**config.mk**
```make
export PLATFORM = ihp-sg13g2
export DESIGN_NAME = slave_rd_port
export DESIGN_NICKNAME = d
export VERILOG_FILES = /design/src/rtl/slave_rd_port.sv
export SDC_FILE = /design/constraint.sdc
export NUM_CORES = 1
export LEC_CHECK = 0
export BUFFER_PORTS_ARGS = -buffer_cell sg13g2_buf_2
export CORE_MARGIN = 20
export CORE_UTILIZATION = 50
export DETAILED_ROUTE_END_ITERATION = 7
export GPL_TIMING_DRIVEN = 0
export PLACE_DENSITY = 0.8
export SYNTH_ARGS = -nofsm -noshare
export SYNTH_HDL_FRONTEND = slang
export SYNTH_SLANG_ARGS = --single-unit
```
**constraint.sdc**
```tcl
create_clock -name iClk -period 2.47 [get_ports iClk]
set_input_delay 0.494 -clock iClk [delete_from_list [all_inputs] [get_ports iClk]]
set_output_delay 0.494 -clock iClk [all_outputs]
set_load 0.005 [all_outputs]
```
**src/rtl/slave_rd_port.sv**
```systemverilog
// Read-side slave port: synchronises the burst request, reads a registered-output
// SRAM one beat at a time and returns byte-masked data with a one-cycle ready pulse.
//
// state  | meaning
// IDLE   | no burst; waiting for synchronised request
// ACCEPT | waiting for a valid beat; also the cycle in which ready/SRAM read is high
// FETCH  | SRAM data on iMemRdData; captured (masked) into oSlvRdData at its end
// GAP    | one dead cycle so a late-dropping valid cannot be accepted twice
// HOLD   | burst finished; hold data/err until request drops
module slave_rd_port #(
   parameter int AW        = 12,
   parameter int DW        = 32,
   parameter int SW        = DW / 8,
   parameter int MEM_DEPTH = 1024
) (
   input  logic                         iClk,
   input  logic                         iRst_n,
   input  logic                         iSlvRdReq,
   input  logic                         iSlvRdValid,
   input  logic [AW-1:0]                iSlvRdAddr,
   input  logic [SW-1:0]                iSlvRdSel,
   input  logic                         iSlvRdLast,
   output logic                         oSlvRdReady,
   output logic [DW-1:0]                oSlvRdData,
   output logic                         oSlvRdErr,
   output logic                         oMemRdEn,
   output logic [$clog2(MEM_DEPTH)-1:0] oMemAddr,
   input  logic [DW-1:0]                iMemRdData
);

   localparam int MAW = $clog2(MEM_DEPTH);

   localparam logic [2:0] ST_IDLE   = 3'd0;
   localparam logic [2:0] ST_ACCEPT = 3'd1;
   localparam logic [2:0] ST_FETCH  = 3'd2;
   localparam logic [2:0] ST_GAP    = 3'd3;
   localparam logic [2:0] ST_HOLD   = 3'd4;

   logic [2:0]    state;
   logic          req_meta;
   logic          req_s;
   logic [SW-1:0] sel_q;
   logic          last_q;
   logic          legal_q;
   logic [15:0]   beat_cnt;
   logic          beat_legal;
   logic [DW-1:0] masked;

   always_comb begin
      beat_legal = (iSlvRdAddr[1:0] == 2'b00) &&
                   (32'(iSlvRdAddr[AW-1:2]) < $unsigned(MEM_DEPTH));
   end

   // Illegal beats never read the SRAM, so their data is forced to zero here.
   always_comb begin
      masked = '0;
      for (int i = 0; i < SW; i++) begin
         if (sel_q[i] && legal_q) begin
            masked[8*i +: 8] = iMemRdData[8*i +: 8];
         end
      end
   end

   always_ff @(posedge iClk) begin
      if (!iRst_n) begin
         state       <= ST_IDLE;
         req_meta    <= 1'b0;
         req_s       <= 1'b0;
         sel_q       <= '0;
         last_q      <= 1'b0;
         legal_q     <= 1'b0;
         beat_cnt    <= '0;
         oSlvRdReady <= 1'b0;
         oSlvRdData  <= '0;
         oSlvRdErr   <= 1'b0;
         oMemRdEn    <= 1'b0;
         oMemAddr    <= '0;
      end else begin
         req_meta    <= iSlvRdReq;
         req_s       <= req_meta;
         oSlvRdReady <= 1'b0;
         oMemRdEn    <= 1'b0;
         case (state)
            ST_IDLE: begin
               if (req_s) begin
                  state     <= ST_ACCEPT;
                  oSlvRdErr <= 1'b0;
                  beat_cnt  <= '0;
               end
            end
            ST_ACCEPT: begin
               // Once ready is out the beat is committed and the read must complete.
               if (oSlvRdReady) begin
                  state <= ST_FETCH;
               end else if (!req_s) begin
                  state <= ST_IDLE;
               end else if (iSlvRdValid) begin
                  oSlvRdReady <= 1'b1;
                  oMemRdEn    <= beat_legal;
                  oMemAddr    <= MAW'(iSlvRdAddr[AW-1:2]);
                  sel_q       <= iSlvRdSel;
                  last_q      <= iSlvRdLast;
                  legal_q     <= beat_legal;
                  oSlvRdErr   <= oSlvRdErr | ~beat_legal;
                  beat_cnt    <= beat_cnt + 16'd1;
               end
            end
            ST_FETCH: begin
               oSlvRdData <= masked;
               state      <= last_q ? ST_HOLD : ST_GAP;
            end
            ST_GAP: begin
               state <= req_s ? ST_ACCEPT : ST_IDLE;
            end
            ST_HOLD: begin
               if (!req_s) begin
                  state <= ST_IDLE;
               end
            end
            default: begin
               state <= ST_IDLE;
            end
         endcase
      end
   end

endmodule
```
==> results of run 1 <==
[final cells by class]
| cell class | instances | area (µm²) |
|---|---|---|
| Buffer | 28 | 274.0 |
| Clock buffer | 9 | 130.6 |
| Inverter | 5 | 27.22 |
| Multi-Input combinational cell | 171 | 1813 |
| Timing Repair Buffer | 118 | 1031 |
| Sequential cell | 56 | 2743 |
| Tie cell | 56 | 406.4 |
| Fill cell | 458 | 2874 |
[layout by cell type, fill, tap and decap left out, drive strengths merged]
| cell type | count |
|---|---|
| inv | 5 |
| buf | 155 |
| a22oi | 1 |
| mux2 | 17 |
| and3 | 1 |
| o21ai | 33 |
| nand4 | 32 |
| nor2 | 3 |
| or4 | 1 |
| nand2b | 4 |
| nor3 | 1 |
| nor4 | 1 |
| a221oi | 2 |
| dfrbpq | 56 |
| tiehi | 56 |
| a21oi | 32 |
| nor2b | 4 |
| and2 | 38 |
| nand2 | 1 |
[flip-flops by register name, indices dropped and copies added (netlist names)]
signal	count
oSlvRdReady	1
last_q	1
req_meta	1
oMemRdEn	1
oSlvRdData	32
oSlvRdErr	1
sel_q	4
oMemAddr	10
state	3
req_s	1
legal_q	1
[per-stage QoR]
stage | std cells | setup WS [ns] | cell area (µm²) | hold slack [ns] | util, %
after floorplan | 316 | 1.321 | 5264 | 0.2490 | -
after global placement | 412 | 1.198 | 6134 | 0.2514 | 65.97
after detailed placement | 434 | 0.6540 | 6294 | 0.2592 | 67.69
after CTS | 443 | 0.8223 | 6425 | 0.2737 | 69.09
after global routing | 443 | 0.7392 | 6425 | 0.2863 | 69.09
final | 443 | 0.8365 | 6425 | 0.2699 | 69.09
[metal layers]
layer	wire [µm]	part of all wire [%]	vias to the layer above	track usage, %
Metal5	34	0.31	-	0
Metal4	189	1.7	3	0
Metal3	4889	44	33	12.22
Metal2	5910	54	1040	20.56
Metal1	-	-	1284	-
[kinds of logic (layout without fill, tap and decap cells)]
group / count (synthesis) / after routing / share of synthesized area [%]
AND/OR/NAND/NOR: 86 / 86 / 17.64
flip-flops: 56 / 56 / 56.40
AO/OA/AOI/OAI: 68 / 68 / 12.94
other: 1 / 56 / 0.1492
buffers and inverters: 33 / 160 / 6.192
multiplexers: 17 / 17 / 6.677
[worst register-to-register path: cells and delay by family, from the launching register on]
kind,cells,stage delay [ns]
buffers and inverters,6,0.94
multiplexers,1,0.21
AND/OR/NAND/NOR,1,0.20
flip-flops,1,0.17
[power groups by stage]
stage	combinational (mW)	clock (mW)	sequential [mW]
2_1_floorplan	0.0268	0	1.24
3_3_place_gp	0.0578	0	1.24
3_5_place_dp	0.0625	0	1.24
4_1_cts	0.0628	0.322	1.23
5_1_grt	0.0718	0.350	1.22
6_report	0.0648	0.309	1.23
[worst paths after layout]
check                 to
max          oMemAddr[9]
min                req_s
max reg2reg  oMemAddr[9]
min reg2reg        req_s
==> metrics, run 1 <==
Int Power 1.390 mW; most frequent cell after synthesis dfrbpq_1; maximum vdd drop ~2.4 mV; clock skew 0.005473 ns; endpoints failing setup 0; Yosys warning total 1; WP buf/inv 6; critical path, cell by cell buf_2, buf_1, nor4_2, buf_8, buf_1, buf_16, buf_1, mux2_1; cts-stage hold buffer count 0; RSZ-0062 raised after global routing false; Comb power frac 4.1%; register bit total from synthesis 56; most area-hungry cell type in the Yosys netlist dfrbpq_1; clk slew on worst S/H paths 0.05 ns; P_sw 0.2090 mW; Worst EP required 2.59 ns; placement row count 25; Top Family by Delay on Critical Path buffers and inverters; Top cell by count, worst path buf_1; clock share of power 19.3%; Hold Crit Depth 1; Antenna Violating Nets Remaining 0; leakage dissipation 215.0 nW; reg-to-reg startpoint state[2]; Syn Inst Count roughly 260; number of cells on the critical path 8; CP Launch Type flip-flop; largest net degree at the start of global routing 9; number of global-route vias before repair ~2500; Area Growth Syn to Fin 32.08%; drt wl/cell around 25 µm; Pwr per Cell Area 248.9 nW/µm²; First-pass DRT Iterations 4; max-fanout violation count 0; dominant cells by area after synthesis dfrbpq_1 56%, nand4_1 7.2%, and2_1 7.1%; drt drc 0; # diodes 0; fmax 0.6122 GHz; post-cts resize count 0; post-synthesis instance area slightly below 5000 µm²; Final period util approximately two thirds; area of the core 9299 µm²; Final Net Count 498; WS Path Type reg -> reg; Yosys top cell area share between 50 and 60%; Reg2Reg Depth 8; critical path's largest stage delay 0.25 ns; TritonCTS Sinks 56; cell at the root of the clock tree buf_4; main flop type after synthesis dfrbpq_1; Final Hold Viols 0; Critical Path Start state[2]; min cycle time layout 1.634 ns; Worst Hold Class reg -> reg; Syn Area/Cell 18.64 µm²; Max-slew headroom approximately 90%; Max Slew Vio Count 0; final WL 11.02 mm; CTS Buffer Depth 2; outcome finished, final reports clean; Post-DP HPWL a little under 9 mm; Initial DRC Count 149; tap cells 0; Vias 2360; Routability Congestion between 0.5 and 0.6; Post-synth top cells 56 x dfrbpq_1, 38 x and2_1, 33 x o21ai_1, 32 x a21oi_1, 32 x nand4_1; first-pass GRT wire length 16.93 mm; initial antenna violation count 0; Initial Util 52.31%; chip width 138.6 µm; number of setup buffers added after CTS 0; crit-path max FO 8; Max-Cap Viols 0; I/O Buffers 96; CP max stage cell buf_1; via/cell ratio about 5.3; H-tree level count 3; Crit path arrival time 1.75 ns; chip height 138.6 µm; setup_tns 0 ns; All-Layer GR Usage under 10%; Die ar. between 15000 and 20000 µm²; hold_sp req_meta; Net Sw Frac 13.07%; Least-Margin Pin Slew 0.2932 ns; clock latency on the worst-skew pair ~0.23 ns; sequential area share after synthesis 56.40%; gr ovfl total 0; R2R Setup Slk 0.84 ns; share of cells above drive strength 1 28.67%; total CTS buffers 9; CTS tree built; Reg power frac 76.6%; Final Total Pwr approximately 1.6 mW; Critical Path Sink Type flip-flop; Ports roughly 100; unique cell type count in the Yosys netlist 24
No activity file was read; power rests on OpenSTA's default activity.
==> run 2, diff against run 1 <==
Clock period 2.47 ns to 1.55 ns, I/O delays scaled along.
==> run 2 against run 1 <==
Clock power is 60% higher. Maximum frequency is 15% higher. Worst setup slack worse by 0.71 ns. Via count is 0.17% lower. Critical path depth stayed put. Sequential share of layout area hardly changed. Global-route usage stayed put.
==> metrics, run 2 (synthesis results as in run 1) <==
Post-DP HPWL 8.898 mm; Final Instance Area 6428 µm²; tap cells 0; # diodes 0; Initial Util a little over half; clock latency on the worst-skew pair 0.23 ns; cell at the root of the clock tree buf_4; largest net degree at the start of global routing 9; crit-path max FO 8; Pwr per Cell Area 396.7 nW/µm²; area of placed instances 6294 µm²; area of the core roughly 9300 µm²; initial antenna violation count 0; Final period util roughly nine tenths; Final Non-Filler Cells 443; most flop-heavy register oSlvRdData; clock skew between 0.005 and 0.006 ns; drt wl/cell 24.93 µm; Max-slew headroom between 90% and 100%; RSZ-0062 raised after global routing false; chip width 138.6 µm; total CTS buffers 9; Finished Core Util 69.13%; drt drc 0; setup_tns 0 ns; Routability Congestion between 0.5 and 0.6; clk slew on worst S/H paths 0.05 ns; Ports between 90 and 100; commonest non-fill, non-tap cell in the layout buf_2; via/cell ratio around 5.3; All-Layer GR Usage about 7.9%; H-tree level count 3; Max-Cap Viols 0; highest-count cells in the layout ignoring fill and taps 107 x buf_2, 56 x dfrbpq_1, 56 x tiehi; Crit path arrival time 1.54 ns; Vias 2356; outcome finished, final reports clean; placement row count 25; Worst EP required 1.67 ns; CTS tree built; Die ar. 19220 µm²; WL Metal3 4.934 mm; I/O Buffers 96; chip height between 100 and 150 µm; Area Growth Syn to Fin 32.15%; Max Used Layer Metal4; Metal4 wire len 136 µm; CP Launch Type flip-flop; fmax between 0.7 and 0.8 GHz; Antenna Violating Nets Remaining 0; WS Path Type reg -> reg; DP Cell Count 434; Final Net Count 498; max FFs per register 32; share of cells above drive strength 1 between 20% and 30%; maximum vdd drop 3.843 mV; endpoints failing setup 0; Least-Margin Pin Slew 0.1903 ns; final WL 11.04 mm; number of setup buffers added after CTS 0; max-fanout violation count 0; Final Total Pwr 2.550 mW; wire length on Metal2 between 5 and 6 mm; Top Registers oSlvRdData: 32 flops, oMemAddr: 10 flops, sel_q: 4 flops; gr ovfl total 0; Worst Hold Class in -> reg; min cycle time layout 1.426 ns; First-pass DRT Iterations 4; Critical Path Sink Type flip-flop; TritonCTS Sinks 56; # fillers 460; Initial DRC Count 173; R2R Setup Slk 0.12 ns; Max Slew Vio Count 0; CTS Buffer Depth 2; number of global-route vias before repair 2461; leakage dissipation between 200 and 250 nW; Final Hold Viols 0; first-pass GRT wire length 16.93 mm
run 2: cell types whose count changed in the layout (fill, tap and decap cells not counted):
cell and delta:
buf_1 -2, buf_2 +2
run 2: path summary, 6_finish.rpt:
| check | from | endpoint | depth (start not counted) |
|---|---|---|---|
| hold / removal | iSlvRdReq | req_meta | 2 |
| hold reg to reg | req_meta | req_s | 1 |
| setup / recovery | state[2] | oMemAddr[9] | 8 |
| setup reg to reg | state[2] | oMemAddr[9] | 8 |
run 2: power breakdown:
group | switching [mW] | internal (mW)
clock network | 0.280 | 0.214
registers | 0.00190 | 1.95
logic | 0.0534 | 0.0498
total | 0.335 | 2.22
run 2: layout make-up:
cell class	instances	area [µm²]	share of cell area (%)
buffer	28	274.0	4.262
sequential	56	2743	42.68
tie	56	406.4	6.322
clock buffer	9	130.6	2.032
inverter	5	27.22	0.4234
multi-input combinational	171	1813	28.20
timing repair buffer	118	1034	16.09
run 2: through the flow:
step	setup slack, ns	hold WS, ns
after floorplan	0.5852	0.2490
after global placement	0.4620	0.2514
after detailed placement	-0.08198	0.2592
after CTS	0.02657	0.2217
after global routing	0.05107	0.2050
final	0.1243	0.2323
run 2: timing repair:
item / CTS / global route
hold buffers: 0 / 0
endpoints found under the setup margin: 8 / 7
resized for setup: 1 / 1
run 2: worst max-delay path: stages, from the launching register on:
cell and delay, ns:
dfrbpq_1 0.18, buf_2 0.08, buf_1 0.15, nor4_2 0.20
buf_8 0.11, buf_2 0.17, buf_16 0.11, buf_2 0.13
mux2_1 0.18
run 2: metal layers:
layer	up-vias	track usage (%)
Metal4	0	0
Metal2	1041	20.56
Metal5	-	0
Metal3	30	12.22
Metal1	1285	-
==> run 3, diff against run 2 <==
Settings changed: REMOVE_ABC_BUFFERS set to 1.
==> run 3 against run 2 <==
First-iteration DRC count down 43%. Worst setup slack gained 0.041 ns. Via count decreased by 1.5%. Highest routed layer is now Metal5.
==> metrics, run 3 (synthesis results as in run 1) <==
Antenna Violating Nets Remaining 0; clock latency on the worst-skew pair between 0.2 and 0.25 ns; Area Growth Syn to Fin 28.57%; initial antenna violation count 0; area of the core 9299 µm²; Max-slew headroom 91.04%; clock skew between 0.004 and 0.005 ns; P_sw 0.3374 mW; post-cts resize count 0; fmax 0.7219 GHz; max-fanout violation count 0; Final Net Count between 400 and 500; All-Layer GR Usage 7.502%; max FFs per register 32; Max Slew Vio Count 0; clk slew on worst S/H paths 0.05 ns; I/O Buffers 97; Final Hold Viols 0; chip width 138.6 µm; commonest non-fill, non-tap cell in the layout buf_2; hold slack about 0.24 ns; number of setup buffers added after CTS 0; CTS tree built; endpoints failing setup 0; clock share of power 19.6%; Ports ~100; Int Power 2.214 mW; # diodes 0; most flop-heavy register oSlvRdData; cts-stage hold buffer count 0; WS Path Type reg -> reg; RSZ-0062 raised after global routing false; final WL 10.45 mm; Top Registers oSlvRdData: 32 flops, oMemAddr: 10 flops, sel_q: 4 flops; # fillers 476; crit-path max FO 8; outcome finished, final reports clean; tap cells 0; Initial DRC Count 99; Worst Hold Class in -> reg; TritonCTS Sinks between 50 and 60; Initial Util 52.31%; largest net degree at the start of global routing 9; Final Total Pwr 2.551 mW; placement row count 25; setup_tns 0 ns; share of cells above drive strength 1 between 20% and 30%; First-pass DRT Iterations 4; Least-Margin Pin Slew 0.2245 ns; Critical Path Sink Type flip-flop; CP Launch Type flip-flop; Post-DP HPWL 8.443 mm; Vias around 2300; via/cell ratio 5.410; drt wl/cell 24.35 µm; H-tree level count 3; area of placed instances 6124 µm²; CTS Buffer Depth 2; number of global-route vias before repair roughly 2500; Final period util about nine tenths; Crit path arrival time roughly 1.5 ns; min cycle time layout 1.385 ns; Die ar. 19220 µm²; Comb power frac 3.9%; cell at the root of the clock tree buf_4; drt drc 0; chip height 138.6 µm; Max-Cap Viols 0; maximum vdd drop 3.370 mV; Worst EP required 1.66 ns; total CTS buffers 9; Routability Congestion 0.5553; leakage dissipation 220.6 nW; Reg power frac about 77%; Pwr per Cell Area 407.9 nW/µm²; Finished Core Util around two thirds; Final Instance Area 6254 µm²; highest-count cells in the layout ignoring fill and taps 97 x buf_2, 56 x dfrbpq_1, 56 x tiehi; Net Sw Frac 13.22%; gr ovfl total 0; first-pass GRT wire length 16.29 mm
run 3: cell count changes in the layout (fill, tap and decap cells not counted):
cell / change
buf_16: -1
buf_1: -2
buf_2: -10
buf_8: -1
run 3: layout make-up:
class	instances	area, µm²	area share [%]
sequential	56	2743	43.86
inverter	5	27.22	0.4352
clock buffer	9	130.6	2.089
tie	56	406.4	6.498
multi-input combinational	171	1813	28.98
timing repair buffer	132	1134	18.13
run 3: power by group through the flow:
stage | registers, mW | clock network (mW) | logic (mW)
2_1_floorplan | 1.98 | 0 | 0.0344
3_3_place_gp | 1.98 | 0 | 0.0873
3_5_place_dp | 1.98 | 0 | 0.0964
4_1_cts | 1.95 | 0.518 | 0.0966
5_1_grt | 1.95 | 0.561 | 0.110
6_report | 1.95 | 0.500 | 0.0986
run 3: metrics by stage:
| stage | cells | setup WS (ns) |
|---|---|---|
| floorplan | 288 | -0.01162 |
| global placement | 385 | -0.4399 |
| detailed placement | 420 | 0.1499 |
| CTS | 429 | 0.1347 |
| global route | 429 | 0.07597 |
| finish | 429 | 0.1649 |
run 3: layer usage:
layer	GRT usage, %	routed length [µm]	vias up	part of all wire [%]
Metal5	0	10	-	0.096
Metal4	0	235	2	2.2
Metal3	12.76	5056	41	48
Metal2	17.83	5143	1019	49
Metal1	-	-	1259	-
run 3: final timing paths:
kind,start,to,slack (ns),cells past startpoint
max,state[2],oMemAddr[8],0.16,6
min,iSlvRdReq,req_meta,0.24,2
max reg2reg,state[2],oMemAddr[8],0.16,6
min reg2reg,req_meta,req_s,0.26,1
run 3: critical path, cell delays in order (launching register included):
cell	delay, ns
dfrbpq_1	0.17
buf_1	0.13
buf_1	0.19
nor4_2	0.16
buf_1	0.15
buf_1	0.24
mux2_2	0.23
